$ cat src/rtl/reg_file_ctrl_if.sv
// Bus bundle between the command controller, the UART RX/TX byte paths and
// the 8x16 register file. Signal names follow the surrounding design.
//
// Handshake rules:
//   RX path  : a byte is taken on any rising CLK edge where RX_D_VLD=1. There
//              is no backpressure; a byte arriving in a busy state is lost.
//   TX path  : TX_D_VLD is the request. It stays high with TX_P_DATA frozen
//              until TX_BUSY is seen high (acceptance). The next byte is not
//              offered until TX_BUSY has been seen low again.
//   Reg file : WrEn writes WrData to Address on the same edge. RdEn is a
//              one-cycle request; RdData is valid from the following edge.
interface reg_file_ctrl_if #(
   parameter int DATA_WIDTH = 16,
   parameter int ADDR_WIDTH = 3,
   parameter int BYTE_WIDTH = 8
);
   logic [BYTE_WIDTH-1:0] RX_P_DATA;
   logic                  RX_D_VLD;
   logic [DATA_WIDTH-1:0] RdData;
   logic                  WrEn;
   logic                  RdEn;
   logic [ADDR_WIDTH-1:0] Address;
   logic [DATA_WIDTH-1:0] WrData;
   logic [BYTE_WIDTH-1:0] TX_P_DATA;
   logic                  TX_D_VLD;
   logic                  TX_BUSY;
   logic                  CMD_ERR;
   // Current controller state, for checkers and debug visibility.
   logic [3:0]            dbgState;

   modport master (
      input  RX_P_DATA, RX_D_VLD, RdData, TX_BUSY,
      output WrEn, RdEn, Address, WrData, TX_P_DATA, TX_D_VLD, CMD_ERR,
             dbgState
   );

   modport slave (
      output RX_P_DATA, RX_D_VLD, RdData, TX_BUSY,
      input  WrEn, RdEn, Address, WrData, TX_P_DATA, TX_D_VLD, CMD_ERR,
             dbgState
   );
endinterface

$ cat src/rtl/reg_file_ctrl.sv
// Command-side master for the register file. Parses UART byte frames
//   write : WR_CMD, addr, data_lo, data_hi
//   read  : RD_CMD, addr  -> returns data_lo, data_hi on the TX path
// and issues one-cycle register-file write/read strobes. All outputs are
// registered; state is exported on bus.dbgState.
module reg_file_ctrl #(
   parameter int                   DATA_WIDTH = 16,
   parameter int                   ADDR_WIDTH = 3,
   parameter int                   BYTE_WIDTH = 8,
   parameter logic [BYTE_WIDTH-1:0] WR_CMD    = 8'hAA,
   parameter logic [BYTE_WIDTH-1:0] RD_CMD    = 8'hBB
) (
   input logic              CLK,
   input logic              RST,
   reg_file_ctrl_if.master  bus
);

   typedef enum logic [3:0] {
      IDLE    = 4'd0,
      WR_ADDR = 4'd1,
      WR_LO   = 4'd2,
      WR_HI   = 4'd3,
      WR_EXEC = 4'd4,
      RD_ADDR = 4'd5,
      RD_EXEC = 4'd6,
      RD_WAIT = 4'd7,
      TX_LO   = 4'd8,
      TX_HI   = 4'd9
   } ctrlState_t;

   ctrlState_t            state;
   logic                  wrEnReg;
   logic                  rdEnReg;
   logic [ADDR_WIDTH-1:0] addrReg;
   logic [DATA_WIDTH-1:0] wrDataReg;
   logic [DATA_WIDTH-1:0] rdBuf;
   logic [BYTE_WIDTH-1:0] txDataReg;
   logic                  txVldReg;
   logic                  cmdErrReg;

   logic                  rxVld;
   logic [BYTE_WIDTH-1:0] rxByte;
   logic                  txBusy;

   assign rxVld  = bus.RX_D_VLD;
   assign rxByte = bus.RX_P_DATA;
   assign txBusy = bus.TX_BUSY;

   // Frame parser, register-file strobes and two-byte TX handshake.
   // In TX_LO/TX_HI the TX_D_VLD register doubles as the handshake phase:
   // high = waiting for TX_BUSY=1 (acceptance), low = waiting for TX_BUSY=0.
   always_ff @(posedge CLK or negedge RST) begin
      if (!RST) begin
         state     <= IDLE;
         wrEnReg   <= 1'b0;
         rdEnReg   <= 1'b0;
         addrReg   <= '0;
         wrDataReg <= '0;
         rdBuf     <= '0;
         txDataReg <= '0;
         txVldReg  <= 1'b0;
         cmdErrReg <= 1'b0;
      end else begin
         // CMD_ERR is a single-cycle pulse unless re-armed below.
         cmdErrReg <= 1'b0;
         case (state)
            IDLE: begin
               if (rxVld) begin
                  if (rxByte == WR_CMD) begin
                     state <= WR_ADDR;
                  end else if (rxByte == RD_CMD) begin
                     state <= RD_ADDR;
                  end else begin
                     cmdErrReg <= 1'b1;
                  end
               end
            end

            WR_ADDR: begin
               if (rxVld) begin
                  // Upper address bits of the byte are ignored.
                  addrReg <= rxByte[ADDR_WIDTH-1:0];
                  state   <= WR_LO;
               end
            end

            WR_LO: begin
               // Payload bytes are data even if they match a command code.
               if (rxVld) begin
                  wrDataReg[BYTE_WIDTH-1:0] <= rxByte;
                  state                     <= WR_HI;
               end
            end

            WR_HI: begin
               if (rxVld) begin
                  wrDataReg[DATA_WIDTH-1:BYTE_WIDTH] <= rxByte;
                  wrEnReg                            <= 1'b1;
                  state                              <= WR_EXEC;
               end
            end

            WR_EXEC: begin
               // WrEn was high for exactly this cycle; RX bytes are dropped.
               wrEnReg <= 1'b0;
               state   <= IDLE;
            end

            RD_ADDR: begin
               if (rxVld) begin
                  addrReg <= rxByte[ADDR_WIDTH-1:0];
                  rdEnReg <= 1'b1;
                  state   <= RD_EXEC;
               end
            end

            RD_EXEC: begin
               rdEnReg <= 1'b0;
               state   <= RD_WAIT;
            end

            RD_WAIT: begin
               // Register file drives RdData one edge after RdEn. The low byte
               // is loaded straight into the TX register so it is presented
               // together with TX_D_VLD on entry to TX_LO.
               rdBuf     <= bus.RdData;
               txDataReg <= bus.RdData[BYTE_WIDTH-1:0];
               txVldReg  <= 1'b1;
               state     <= TX_LO;
            end

            TX_LO: begin
               if (txVldReg) begin
                  // Hold the low byte while the request is outstanding.
                  txDataReg <= rdBuf[BYTE_WIDTH-1:0];
                  if (txBusy) begin
                     txVldReg <= 1'b0;
                  end
               end else if (!txBusy) begin
                  txDataReg <= rdBuf[DATA_WIDTH-1:BYTE_WIDTH];
                  txVldReg  <= 1'b1;
                  state     <= TX_HI;
               end
            end

            TX_HI: begin
               if (txVldReg) begin
                  if (txBusy) begin
                     txVldReg <= 1'b0;
                  end
               end else if (!txBusy) begin
                  state <= IDLE;
               end
            end

            default: begin
               wrEnReg  <= 1'b0;
               rdEnReg  <= 1'b0;
               txVldReg <= 1'b0;
               state    <= IDLE;
            end
         endcase
      end
   end

   assign bus.WrEn      = wrEnReg;
   assign bus.RdEn      = rdEnReg;
   assign bus.Address   = addrReg;
   assign bus.WrData    = wrDataReg;
   assign bus.TX_P_DATA = txDataReg;
   assign bus.TX_D_VLD  = txVldReg;
   assign bus.CMD_ERR   = cmdErrReg;
   assign bus.dbgState  = state;

   // Write and read strobes are mutually exclusive.
   aStrobeExcl : assert property (@(posedge CLK) disable iff (!RST)
      !(bus.WrEn && bus.RdEn));

   // Each strobe lasts a single cycle.
   aWrEnPulse : assert property (@(posedge CLK) disable iff (!RST)
      bus.WrEn |=> !bus.WrEn);
   aRdEnPulse : assert property (@(posedge CLK) disable iff (!RST)
      bus.RdEn |=> !bus.RdEn);

   // The offered TX byte does not move while the request is held.
   aTxStable : assert property (@(posedge CLK) disable iff (!RST)
      (bus.TX_D_VLD && $past(bus.TX_D_VLD)) |-> $stable(bus.TX_P_DATA));

endmodule

$ cat src/flat_wrapper.sv
// flat-port wrapper written by rule: the top's interface ports become plain ports
module reg_file_ctrl_flat 
#(
   parameter int                   DATA_WIDTH = 16,
   parameter int                   ADDR_WIDTH = 3,
   parameter int                   BYTE_WIDTH = 8,
   parameter logic [BYTE_WIDTH-1:0] WR_CMD    = 8'hAA,
   parameter logic [BYTE_WIDTH-1:0] RD_CMD    = 8'hBB
)
  (CLK, RST, bus_RX_P_DATA, bus_RX_D_VLD, bus_RdData, bus_TX_BUSY, bus_WrEn, bus_RdEn, bus_Address, bus_WrData, bus_TX_P_DATA, bus_TX_D_VLD, bus_CMD_ERR, bus_dbgState);
  reg_file_ctrl_if #(.DATA_WIDTH(DATA_WIDTH), .ADDR_WIDTH(ADDR_WIDTH), .BYTE_WIDTH(BYTE_WIDTH)) bus_i ();
  input logic CLK;
  input logic RST;
  input wire logic [$bits(bus_i.RX_P_DATA)-1:0] bus_RX_P_DATA;
  input wire logic [$bits(bus_i.RX_D_VLD)-1:0] bus_RX_D_VLD;
  input wire logic [$bits(bus_i.RdData)-1:0] bus_RdData;
  input wire logic [$bits(bus_i.TX_BUSY)-1:0] bus_TX_BUSY;
  output wire logic [$bits(bus_i.WrEn)-1:0] bus_WrEn;
  output wire logic [$bits(bus_i.RdEn)-1:0] bus_RdEn;
  output wire logic [$bits(bus_i.Address)-1:0] bus_Address;
  output wire logic [$bits(bus_i.WrData)-1:0] bus_WrData;
  output wire logic [$bits(bus_i.TX_P_DATA)-1:0] bus_TX_P_DATA;
  output wire logic [$bits(bus_i.TX_D_VLD)-1:0] bus_TX_D_VLD;
  output wire logic [$bits(bus_i.CMD_ERR)-1:0] bus_CMD_ERR;
  output wire logic [$bits(bus_i.dbgState)-1:0] bus_dbgState;
  assign bus_i.RX_P_DATA = bus_RX_P_DATA;
  assign bus_i.RX_D_VLD = bus_RX_D_VLD;
  assign bus_i.RdData = bus_RdData;
  assign bus_i.TX_BUSY = bus_TX_BUSY;
  assign bus_WrEn = bus_i.WrEn;
  assign bus_RdEn = bus_i.RdEn;
  assign bus_Address = bus_i.Address;
  assign bus_WrData = bus_i.WrData;
  assign bus_TX_P_DATA = bus_i.TX_P_DATA;
  assign bus_TX_D_VLD = bus_i.TX_D_VLD;
  assign bus_CMD_ERR = bus_i.CMD_ERR;
  assign bus_dbgState = bus_i.dbgState;
  reg_file_ctrl #(.DATA_WIDTH(DATA_WIDTH), .ADDR_WIDTH(ADDR_WIDTH), .BYTE_WIDTH(BYTE_WIDTH), .WR_CMD(WR_CMD), .RD_CMD(RD_CMD)) u_core (.CLK(CLK), .RST(RST), .bus(bus_i));
endmodule
$ cat config.mk
export PLATFORM = asap7
export DESIGN_NAME = reg_file_ctrl_flat
export DESIGN_NICKNAME = d
export VERILOG_FILES = /design/src/rtl/reg_file_ctrl_if.sv /design/src/rtl/reg_file_ctrl.sv /design/src/flat_wrapper.sv
export SDC_FILE = /design/constraint.sdc
export NUM_CORES = 1
export LEC_CHECK = 0
export BUFFER_PORTS_ARGS = -buffer_cell BUFx2_ASAP7_75t_R
export CORE_MARGIN = 2
export CORE_UTILIZATION = 51
export CORNER = TC
export CTS_BUF_LIST = BUFx4_ASAP7_75t_R BUFx8_ASAP7_75t_R
export CTS_CLUSTER_DIAMETER = 25
export DETAILED_ROUTE_END_ITERATION = 6
export GPL_TIMING_DRIVEN = 0
export PLACE_DENSITY = 0.76
export SLEW_MARGIN = 10
export SYNTH_ARGS = -nofsm -noshare
export SYNTH_HDL_FRONTEND = slang
export SYNTH_SLANG_ARGS = --single-unit
$ cat constraint.sdc
# times in ps, capacitances in fF
create_clock -name CLK -period 250 [get_ports CLK]
set_input_delay 75 -clock CLK [delete_from_list [all_inputs] [get_ports CLK]]
set_output_delay 75 -clock CLK [all_outputs]
set_load 5 [all_outputs]
$ cat asap7_excerpts/config.mk
# Excerpt of asap7/config.mk
# A value set with ?= is a default, which the design's own settings replace.
export DONT_USE_CELLS          = *x1p*_ASAP7* *xp*_ASAP7*
export DONT_USE_CELLS          += SDF* ICG*
export PLACE_DENSITY ?= 0.60
export MIN_ROUTING_LAYER       ?= M2
export MIN_CLK_ROUTING_LAYER   ?= M4
export MAX_ROUTING_LAYER       ?= M7
$ cat asap7_excerpts/tech.lef
# Excerpt of asap7/lef/asap7_tech_1x_201209.lef
LAYER M1
  TYPE ROUTING ;
  DIRECTION VERTICAL ;
  PITCH 0.036 ;
  WIDTH 0.018 ;
END M1
LAYER M2
  TYPE ROUTING ;
  DIRECTION HORIZONTAL ;
  WIDTH 0.018 ;
  PITCH 0.045 0.036 ;
END M2
LAYER M3
  TYPE ROUTING ;
  DIRECTION VERTICAL ;
  PITCH 0.036 ;
  WIDTH 0.018 ;
END M3
LAYER M4
  TYPE ROUTING ;
  DIRECTION HORIZONTAL ;
  PITCH 0.048 ;
  WIDTH 0.024 ;
END M4
LAYER M5
  TYPE ROUTING ;
  DIRECTION VERTICAL ;
  PITCH 0.048 ;
  WIDTH 0.024 ;
END M5
LAYER M6
  TYPE ROUTING ;
  DIRECTION HORIZONTAL ;
  PITCH 0.064 ;
  WIDTH 0.032 ;
END M6
LAYER M7
  TYPE ROUTING ;
  DIRECTION VERTICAL ;
  PITCH 0.064 ;
  WIDTH 0.032 ;
  TYPE ROUTING ;
  DIRECTION VERTICAL ;
END M7
# Excerpt of asap7/lef/asap7sc7p5t_28_R_1x_220121a.lef
SITE asap7sc7p5t
  CLASS CORE ;
  SIZE 0.054 BY 0.270 ;
END asap7sc7p5t
$ cat asap7_excerpts/setRC.tcl
# Excerpt of asap7/setRC.tcl
# kohm/um and fF/um, for estimates until the routed wires are extracted.
set_layer_rc -layer M2 -resistance 4.62311E-02 -capacitance 1.84542E-01
set_layer_rc -layer M3 -resistance 3.63251E-02 -capacitance 1.53955E-01
set_layer_rc -layer M4 -resistance 2.03083E-02 -capacitance 1.89434E-01
set_layer_rc -layer M5 -resistance 1.93005E-02 -capacitance 1.71593E-01
set_layer_rc -layer M6 -resistance 1.18619E-02 -capacitance 1.76146E-01
set_layer_rc -layer M7 -resistance 1.25311E-02 -capacitance 1.47030E-01
set_wire_rc -signal -resistance 3.23151E-02 -capacitance 1.73323E-01
set_wire_rc -clock -resistance 5.13971E-02 -capacitance 1.44549E-01
$ cat asap7_excerpts/cells.lib
/* An excerpt, not the whole library; the values are those that the flow read. Cells: for some kinds
   of gate, the type with the most total area after synthesis of the first run. It also covers part
   of the worst setup path after layout of the first run. Delay tables are given for some arcs of
   that path. Further tables are examples, with their first few index points only. All files have
   the units and conditions of the first. Other cells, attributes and tables are omitted. */
/* asap7/lib/NLDM/asap7sc7p5t_AO_RVT_TT_nldm_211120.lib.gz */
library (asap7sc7p5t_AO_RVT_TT_nldm_211120) {
  delay_model : table_lookup;
  capacitive_load_unit (1,ff);
  leakage_power_unit : "1pW";
  time_unit : "1ps";
  voltage_unit : "1V";
  input_threshold_pct_fall : 50;
  input_threshold_pct_rise : 50;
  nom_temperature : 25;
  nom_voltage : 0.7;
  output_threshold_pct_fall : 50;
  output_threshold_pct_rise : 50;
  slew_lower_threshold_pct_fall : 10;
  slew_lower_threshold_pct_rise : 10;
  slew_upper_threshold_pct_fall : 90;
  slew_upper_threshold_pct_rise : 90;
  operating_conditions (PVT_0P7V_25C) {
    process : 1;
    temperature : 25;
    voltage : 0.7;
  }
  cell (AO21x1_ASAP7_75t_R) {
    area : 0.08748;
    leakage_power () {
      value : 121.333;
    }
    pin (Y) {
      direction : output;
      function : "(A1 * A2) + (B)";
    }
    pin (A1) {
      direction : input;
      capacitance : 0.556025;
      rise_capacitance : 0.556025;
      fall_capacitance : 0.547479;
    }
    pin (A2) {
      direction : input;
      capacitance : 0.57002;
      rise_capacitance : 0.57002;
      fall_capacitance : 0.56961;
    }
    pin (B) {
      direction : input;
      capacitance : 0.570737;
      rise_capacitance : 0.56451;
      fall_capacitance : 0.570737;
    }
  }
}
/* asap7/lib/NLDM/asap7sc7p5t_INVBUF_RVT_TT_nldm_220122.lib.gz */
library (asap7sc7p5t_INVBUF_RVT_TT_nldm_211120) {
  cell (INVx1_ASAP7_75t_R) {
    area : 0.04374;
    leakage_power () {
      value : 51.1588;
    }
    pin (Y) {
      direction : output;
      function : "!A";
    }
    pin (A) {
      direction : input;
      capacitance : 0.619928;
      rise_capacitance : 0.619928;
      fall_capacitance : 0.619647;
    }
  }
}
/* asap7/lib/NLDM/asap7sc7p5t_OA_RVT_TT_nldm_211120.lib.gz */
library (asap7sc7p5t_OA_RVT_TT_nldm_211120) {
  lu_table_template (delay_template_7x7_x1) {
    variable_1 : input_net_transition;
    variable_2 : total_output_net_capacitance;
  }
  cell (OA21x2_ASAP7_75t_R) {
    area : 0.10206;
    leakage_power () {
      value : 177.822;
    }
    pin (Y) {
      direction : output;
      function : "(A1 * B) + (A2 * B)";
      timing () {
        related_pin : "A1";
        timing_sense : positive_unate;
        timing_type : combinational;
        cell_fall (delay_template_7x7_x1) {
          index_1 ("5, 10, 20, 40, 80, 160, 320");
          index_2 ("1.44, 2.88, 5.76, 11.52, 23.04, 46.08, 92.16");
          values ( \
            "23.8591, 27.3456, 33.0815, 43.1277, 62.1637, 99.7438, 174.61", \
            "25.1168, 28.5936, 34.3381, 44.4101, 63.4601, 101.034, 175.903", \
            "27.6404, 31.1131, 36.8611, 46.9376, 66.0017, 103.549, 178.44", \
            "32.2388, 35.7356, 41.5246, 51.5884, 70.4543, 108.009, 182.874", \
            "39.1001, 42.8197, 48.804, 59.0562, 78.017, 115.582, 190.418", \
            "49.133, 53.105, 59.41, 69.9982, 89.3092, 126.96, 201.885", \
            "63.2581, 67.6833, 74.4906, 85.5832, 104.962, 142.539, 217.486" \
          );
        }
      }
    }
    pin (A1) {
      direction : input;
      capacitance : 0.554684;
      rise_capacitance : 0.547145;
      fall_capacitance : 0.554684;
    }
    pin (A2) {
      direction : input;
      capacitance : 0.584891;
      rise_capacitance : 0.583924;
      fall_capacitance : 0.584891;
    }
    pin (B) {
      direction : input;
      capacitance : 0.572654;
      rise_capacitance : 0.572654;
      fall_capacitance : 0.565111;
    }
  }
}
/* asap7/lib/NLDM/asap7sc7p5t_SEQ_RVT_TT_nldm_220123.lib */
library (asap7sc7p5t_SEQ_RVT_TT_nldm_220123) {
  lu_table_template (delay_template_7x7) {
    variable_1 : input_net_transition;
    variable_2 : total_output_net_capacitance;
  }
  power_lut_template (passive_power_template_7x1) {
    variable_1 : input_transition_time;
  }
  cell (DFFASRHQNx1_ASAP7_75t_R) {
    area : 0.37908;
    leakage_power () {
      value : 288.555;
    }
    pin (QN) {
      direction : output;
      function : "IQN";
      timing () {
        related_pin : "CLK";
        timing_sense : non_unate;
        timing_type : rising_edge;
        cell_fall (delay_template_7x7) {
          index_1 ("5, 10, 20, 40, 80, 160, 320");
          index_2 ("0.72, 1.44, 2.88, 5.76, 11.52, 23.04, 46.08");
          values ( \
            "52.3163, 58.133, 67.2161, 80.6453, 102.26, 141.037, 216.121", \
            "54.0278, 59.8579, 68.9454, 82.3745, 103.994, 142.767, 217.848", \
            "57.3852, 63.2169, 72.3062, 85.7377, 107.359, 146.133, 221.215", \
            "63.0432, 68.8819, 77.9739, 91.4094, 113.046, 151.79, 226.828", \
            "71.2421, 77.1001, 86.1947, 99.6339, 121.274, 160.028, 235.072", \
            "82.509, 88.3227, 97.4044, 110.844, 132.466, 171.227, 246.26", \
            "97.6352, 103.419, 112.47, 125.896, 147.549, 186.348, 261.403" \
          );
        }
      }
    }
    pin (CLK) {
      direction : input;
      capacitance : 0.462899;
      rise_capacitance : 0.462899;
      fall_capacitance : 0.461096;
      internal_power () {
        when : "(!D * !RESETN * !SETN * !QN)";
        rise_power (passive_power_template_7x1) {
          index_1 ("5, 10, 20");
          values ( \
            "0.267014, 0.264108, 0.259228" \
          );
        }
      }
    }
    pin (D) {
      direction : input;
      capacitance : 0.561679;
      rise_capacitance : 0.561679;
      fall_capacitance : 0.558755;
    }
    pin (RESETN) {
      direction : input;
      capacitance : 0.73979;
      rise_capacitance : 0.73979;
      fall_capacitance : 0.737324;
    }
    pin (SETN) {
      direction : input;
      capacitance : 1.07945;
      rise_capacitance : 1.07724;
      fall_capacitance : 1.07945;
    }
    ff (IQN,IQNN) {
      clear : "!SETN";
      clocked_on : "CLK";
      next_state : "!D";
      preset : "!RESETN";
    }
  }
}
/* asap7/lib/NLDM/asap7sc7p5t_SIMPLE_RVT_TT_nldm_211120.lib.gz */
library (asap7sc7p5t_SIMPLE_RVT_TT_nldm_211120) {
  cell (NOR2x1_ASAP7_75t_R) {
    area : 0.08748;
    leakage_power () {
      value : 82.0628;
    }
    pin (Y) {
      direction : output;
      function : "(!A * !B)";
    }
    pin (A) {
      direction : input;
      capacitance : 1.00136;
      rise_capacitance : 0.963743;
      fall_capacitance : 1.00136;
    }
    pin (B) {
      direction : input;
      capacitance : 1.01718;
      rise_capacitance : 1.01718;
      fall_capacitance : 1.01471;
    }
  }
}
Use of the excerpt's cells after synthesis of the first run

Cells by type:

| library cell     | number | area of all instances (µm²) |
|---|---|---|
| DFFASRHQNx1      | 51     | 19.333 |
| AO21x1           | 50     | 4.374 |
| NOR2x1           | 30     | 2.624 |
| OA21x2           | 19     | 1.939 |
| INVx1            | 42     | 1.837 |
| other types (24) | 80     | 7.990 |
| total            | 272    | 38.098 |

Worst setup path after layout of the first run, arc by arc

Extracted parasitics: loads include the wires, and delays are computed at the effective capacitance, not at the whole load.

Path kind: reg2reg
Launch clock arrival: 57.3 ps

Arc by arc:

| library cell | timing arc | transitions  | wire delay to the input (ps) | input slew (ps) | load (fF) | arc delay (ps) | output arrival (ps) |
|---|---|---|---|---|---|---|---|
| DFFASRHQNx1  | CLK -> QN  | rise -> fall | 0.0                          | 26.7            | 1.55      | 65.7           | 123.1 |
| BUFx6f       | A -> Y     | fall -> fall | 0.2                          | 28.6            | 7.85      | 26.9           | 150.1 |
| BUFx3        | A -> Y     | fall -> fall | 1.6                          | 15.9            | 1.08      | 19.9           | 171.6 |
| AND2x4       | A -> Y     | fall -> fall | 0.1                          | 7.3             | 3.96      | 21.1           | 192.8 |
| AND3x4       | A -> Y     | fall -> fall | 0.4                          | 12.0            | 2.93      | 25.8           | 219.0 |
| BUFx6f       | A -> Y     | fall -> fall | 0.2                          | 12.2            | 2.53      | 18.1           | 237.4 |
| OA211x2      | B -> Y     | fall -> fall | 0.2                          | 7.6             | 0.65      | 33.8           | 271.3 |
| AO21x1       | B -> Y     | fall -> fall | 0.0                          | 12.7            | 0.86      | 23.3           | 294.7 |
| OA21x2       | A1 -> Y    | fall -> fall | 0.1                          | 11.7            | 0.74      | 23.8           | 318.6 |

Arrival time: 318.7 ps
Data required time: 305.0 ps
Path slack: -13.7 ps

==> results of run 1 <==
[power groups by stage]
stage	logic [µW]	registers (µW)	clock network (µW)
2_1_floorplan	589	470	0
3_3_place_gp	730	476	0
3_5_place_dp	737	479	0
4_1_cts	821	472	119
5_1_grt	958	473	125
6_report	920	467	117
[routing by layer]
metal | global-route usage | up-vias
M7 | 0 | -
M6 | 0 | 0
M5 | 0.02312 | 0
M4 | 0.02354 | 37
M3 | 0.1234 | 175
M2 | 0.1357 | 1591
M1 | - | 1153
[layout make-up]
cell class,count,area [µm²],area share
Sequential cell,51,19.33,0.3694
Multi-Input combinational cell,161,15.56,0.2972
Tie cell,51,2.231,0.04262
Clock inverter,2,0.1604,0.003064
Buffer,14,1.560,0.02981
Clock buffer,5,0.5103,0.009749
Timing Repair Buffer,105,9.040,0.1727
Inverter,45,2.143,0.04095
Tap cell,62,1.808,0.03454
[state kept, by name, summed over array words and instances, names as in the netlist]
register,cells
u_core.bus.TX_D_VLD,1
u_core.bus.Address,3
u_core.rdBuf,16
u_core.bus.dbgState,4
u_core.bus.TX_P_DATA,8
u_core.bus.RdEn,1
u_core.bus.WrEn,1
u_core.bus.CMD_ERR,1
u_core.bus.WrData,16
[timing repair]
| action | CTS | global route |
|---|---|---|
| endpoints found under the setup margin | 29 | 46 |
| gates cloned | 1 | 1 |
| resized for setup | 32 | 12 |
| pin swaps | 2 | 3 |
| setup buffers | 16 | 26 |
| endpoints found under the hold margin | 0 | 0 |
[placed cells by master, fill, tap and decap left out, types with 4 or more instances in the layout]
cell type	netlist	final
OA211x2	11	11
TIEHIx1	1	51
INVx1	42	39
BUFx3	2	46
OA21x2	19	19
DFFASRHQNx1	51	51
AO21x1	50	50
INVx2	2	4
BUFx2	8	57
BUFx4	0	5
NOR2x1	30	29
BUFx6f	4	14
AND3x1	7	7
NAND2x1	20	18
[worst max-delay path, stage by stage, from the launching register on]
cell         delay [ps]
DFFASRHQNx1          66
BUFx6f               27
BUFx3                20
AND2x4               21
AND3x4               26
BUFx6f               18
OA211x2              34
AO21x1               23
OA21x2               24
[final timing paths]
check	endpoint	slack (ps)	cells past startpoint
worst max-delay path	u_core.bus.TX_P_DATA[0]	-14	8
worst min-delay path	u_core.rdBuf[10]	32	2
worst max register to register	u_core.bus.TX_P_DATA[0]	-14	8
worst min register to register	u_core.rdBuf[9]	76	2
max in group asynchronous	u_core.rdBuf[3]	149	1
min in group asynchronous	u_core.bus.Address[1]	53	1
[metrics by stage]
step / hold slack (ps) / setup slack [ps] / utilization
after global routing: 30.41 / -17.82 / 0.7283
final: 31.92 / -13.67 / 0.7283
after global placement: 70.66 / -24.52 / 0.6490
after floorplan: 53.84 / -7.785 / -
after CTS: 32.10 / -11.67 / 0.6910
after detailed placement: 71.51 / -24.83 / 0.6490
[cells by family after synthesis]
kind of cell | after synthesis
AOI/OAI and AO/OA | 87
xor gates and xnor gates | 1
buffers and inverters | 60
DFF | 51
other | 1
and+or+nand+nor | 72
==> impl_metrics.yaml, run 1 <==
critical_path:
  crit_path_start: "u_core.bus.dbgState[2]"
  crit_type: "flip-flop to flip-flop"
  endpoint_kind: "flip-flop"
  r2r_start: "u_core.bus.dbgState[2]"
  path_max_fanout: 6
  required_ps: 305
  worstPathArrival_ps: 319
  critPathLaunchType: "flip-flop"
routing:
  wl_m4_um: 72
  top_layer: "M5"
  wire_per_inst_um: 1.748
  drcViolationCount: 0
  wl_m2_um: 332
  firstDrtPassIters: 2
  drtIter0Drc: 49
  vias: 2956
  vias_per_cell: 5.960
  drt_wl_total_um: 867
  wl_m3_um: 417
  drtAntennaViolNets: 0
cells_and_area:
  drive_gt1_frac: 0.4032
  fin_nets: 462
  area_growth_syn_to_layout_pct: 37.39
  design_area_um2: 52.34
  fillCellCount: 396
  final_cells: 496
  diodes: 0
grt:
  track_usage: 0.06252
  grt_max_degree: 52
  overflow: 0
  grt_pass1_vias: 2632
  grt_pass1_wl_mm: 1.329
synthesis:
  ys_async_sr_fraction: 1.000
  yosys-top-cells-area: "DFFASRHQNx1 51%, AO21x1 11%, NOR2x1 6.9%"
  synth_fa_ha_area_frac: 0
  synth-seq-cells: 51
  ys_warn_count: 1
  yosysTopAreaCellShare: 0.5075
  synth_cell_types: 29
  synth_area_um2: 38.10
  yosys.area_share.xor_xnor: 0.004210
  synth_compound_area_frac: 0.2220
  yosysTopAreaCell: "DFFASRHQNx1"
  synth.top_cells.by_count: "51 x DFFASRHQNx1, 50 x AO21x1, 42 x INVx1, 30 x NOR2x1, 20 x NAND2x1"
  synthSimpleGateAreaFrac: 0.1734
  synth_ff_type: "DFFASRHQNx1"
  synth_comb_area_leader: "compound AO/OA/AOI/OAI gates"
  seq_area_frac_synth: 0.5075
  syn_avg_cell_area_um2: 0.1401
  syn_inst: 272
  synthMostInstantiatedCell: "DFFASRHQNx1"
timing:
  hold_viol: 0
  fin_tns_setup_ps: -131.5
  slew_headroom: 0.2961
  fin_ws_ps: -13.67
  tightest_slew_ps: 225.2
  setup_viol: 15
  drv_slew: 0
  fmax_ghz: 3.793
  skew_ps: 3.466
  rsz0062_at_grt: "true"
  period_share: 1.055
  post-route-min-period_ps: 263.7
power:
  p_leak_uw: 0.04000
  p_int_uw: 896.1
  p_sw_frac: 0.4041
  clkPwrFrac: 0.078
  power_density_nw_per_um2: 28730
  total_power_uw: 1504
  power.switching_uw: 607.6
  ir_drop_mv: 6.748
  seqPwrFrac: 0.310
  pwr-share-comb: 0.612
floorplanning:
  rows: 31
  fp.dieW_um: 12.64
  ios: 63
  die-area_um2: 159.8
  coreArea_um2: 71.86
  die_h_um: 12.64
  initial_core_util: 0.5301
clocking:
  cts_sinks: 51
  clk_transition_reported_paths_ps: 28
  cts_tree: "built"
  htree_levels: 2
  ctsHoldBuffers: 0
  cts_buffers: 5
  cts_root_buffer: "BUFx4"
  cts_max_path_buffers: 2
  clk_latency_ps: 58
placement:
  portBuffers: 62
  place_congestion: 0.5492
  dpl.hpwl_um: 614
  dpl_cell_area_um2: 46.64
  numPlacedInstances: 446
job:
  cap_viol_max_count: 0
min_path:
  worst_hold_startpoint: "bus_RdData[10]"
  hold_class: "input pin to flip-flop"
status:
  violations: "negative setup slack"
  status: "finished, violations left"
Note: power is estimated with default switching activity, not from simulation.
==> run 2, diff against run 1 <==
- BUFFER_PORTS_ARGS: -buffer_cell BUFx2_ASAP7_75t_R -> -buffer_cell BUFx4_ASAP7_75t_R
- CORE_ASPECT_RATIO: not set -> 0.9
==> run 2 against run 1 <==
  * The flow still finishes with violations (negative setup slack)
  * Critical path depth unchanged
  * Flip-flop and latch count unchanged
  * Sequential share of layout area up 0.072 points
  * Critical path type unchanged
  * Critical endpoint is now u_core.bus.TX_P_DATA[5]
==> impl_metrics.yaml, run 2 (synthesis gave the netlist of run 1 again) <==
placement:
  dp_slack_ps: -24.76
  dpl.hpwl_um: 604.9
  dpl_cell_area_um2: 48.33
  place_congestion: 0.5417
  portBuffers: 62
power:
  p_leak_uw: 0.04070
  total_power_uw: 1484
  ir_drop_mv: 8.556
  power_density_nw_per_um2: 28410
timing:
  post-route-min-period_ps: 261.5
  slew_headroom: 0.6127
  period_share: 1.046
  setup_viol: 23
  tightest_slew_ps: 123.9
  skew_ps: 4.115
  drv_slew: 0
  hold_viol: 0
  hold_slack_ps: 36.23
  rsz0062_at_grt: "true"
  fmax_ghz: 3.824
  fin_ws_ps: -11.51
routing:
  firstDrtPassIters: 2
  wire_per_inst_um: 1.800
  drtIter0Drc: 83
  vias: 2934
  drtAntennaViolNets: 0
  drcViolationCount: 0
  vias_per_cell: 6.190
  drt_wl_total_um: 853
job:
  cap_viol_max_count: 0
critical_path:
  crit_top_cell: "BUFx6f"
  max_stage_delay_ps: 76
  worstPathCellList: "BUFx3, NOR2x2, AND3x1, BUFx6f, AOI21x1, BUFx6f, NAND2x1, OA21x2"
  path_delay_family: "buffers and inverters"
  r2r_slack_ps: -12
  crit_buf_inv: 3
  required_ps: 291
  endpoint_kind: "flip-flop"
  crit_path_top_delay_cell: "DFFASRHQNx1"
  crit_type: "flip-flop to flip-flop"
  critPathLaunchType: "flip-flop"
  worstPathArrival_ps: 303
  path_max_fanout: 6
cells_and_area:
  area_growth_syn_to_layout_pct: 37.12
  final_util: 0.7398
  drive_gt1_frac: 0.3798
  design_area_um2: 52.24
  diodes: 0
  final_common_cell: "BUFx4"
  fin_nets: 444
  fillCellCount: 400
  layout_common_cells: "61 x BUFx4, 51 x DFFASRHQNx1, 51 x TIEHIx1, 50 x AO21x1, 38 x INVx1"
clocking:
  cts_root_buffer: "BUFx4"
  cts_max_path_buffers: 2
  cts_sinks: 51
  cts_buffers: 5
  htree_levels: 2
  cts_tree: "built"
  clk_transition_reported_paths_ps: 26
  clk_latency_ps: 58
grt:
  overflow: 0
  grt_pass1_wl_mm: 1.369
  grt_max_degree: 52
  grt_pass1_vias: 2593
  track_usage: 0.06402
floorplanning:
  initial_core_util: 0.5395
  coreArea_um2: 70.61
  rows: 29
  fp.dieW_um: 13.11
  die-area_um2: 159.9
  die_h_um: 12.20
  ios: 63
status:
  violations: "negative setup slack"
  status: "finished, violations left"
min_path:
  hold_class: "input pin to async pin"
run 2: power by group:
part	internal, µW	switching, µW
registers	396	72.1
logic	457	441
clock network	45.3	72.3
run 2: through the flow:
step,TNS (ps),cells
3_5_place_dp,-238.1,442
6_report,-121.8,474
4_1_cts,-66.52,467
3_3_place_gp,-242.2,442
5_1_grt,-314.4,474
2_1_floorplan,-61.33,322
run 2: final timing paths:
| kind | start | end | cells after the start |
|---|---|---|---|
| hold reg to reg | u_core.bus.TX_P_DATA[7] | u_core.bus.TX_P_DATA[7] | 2 |
| setup reg to reg | u_core.bus.dbgState[1] | u_core.bus.TX_P_DATA[5] | 8 |
| hold / removal | RST | u_core.bus.TX_P_DATA[2] | 1 |
| setup / recovery | u_core.bus.dbgState[1] | u_core.bus.TX_P_DATA[5] | 8 |
| min in group CLK | bus_RdData[13] | u_core.rdBuf[13] | 2 |
| max in group asynchronous | RST | u_core.bus.WrData[4] | 1 |
run 2: cell type report:
type / count / area, µm² / share of cell area
Sequential cell: 51 / 19.33 / 0.3701
Multi-Input combinational cell: 161 / 15.56 / 0.2978
Timing Repair Buffer: 87 / 9.098 / 0.1742
Tie cell: 51 / 2.231 / 0.04270
Inverter: 45 / 2.143 / 0.04103
Tap cell: 58 / 1.691 / 0.03238
Buffer: 14 / 1.502 / 0.02875
Clock buffer: 6 / 0.6124 / 0.01172
Clock inverter: 1 / 0.07290 / 0.001395
run 2: timing repair:
| item | CTS | global route |
|---|---|---|
| pin swaps | 4 | 1 |
| gates resized for setup | 26 | 5 |
| hold buffers | 0 | 0 |
| cloned | 2 | 0 |
| setup endpoints to repair | 23 | 45 |
| setup buffers | 17 | 7 |
run 2: per-layer routing:
layer,vias up,global-route usage,wire length [µm]
M1,1117,-,-
M2,1583,0.1524,336
M3,196,0.1164,383
M4,38,0.02436,89
M5,0,0.02051,43
M6,0,0,0
M7,-,0,0
run 2: worst register-to-register path: stages, from the launching register on:
cell and delay, ps:
DFFASRHQNx1 76, BUFx3 30, NOR2x2 12, AND3x1 28
BUFx6f 21, AOI21x1 16, BUFx6f 28, NAND2x1 13
OA21x2 23
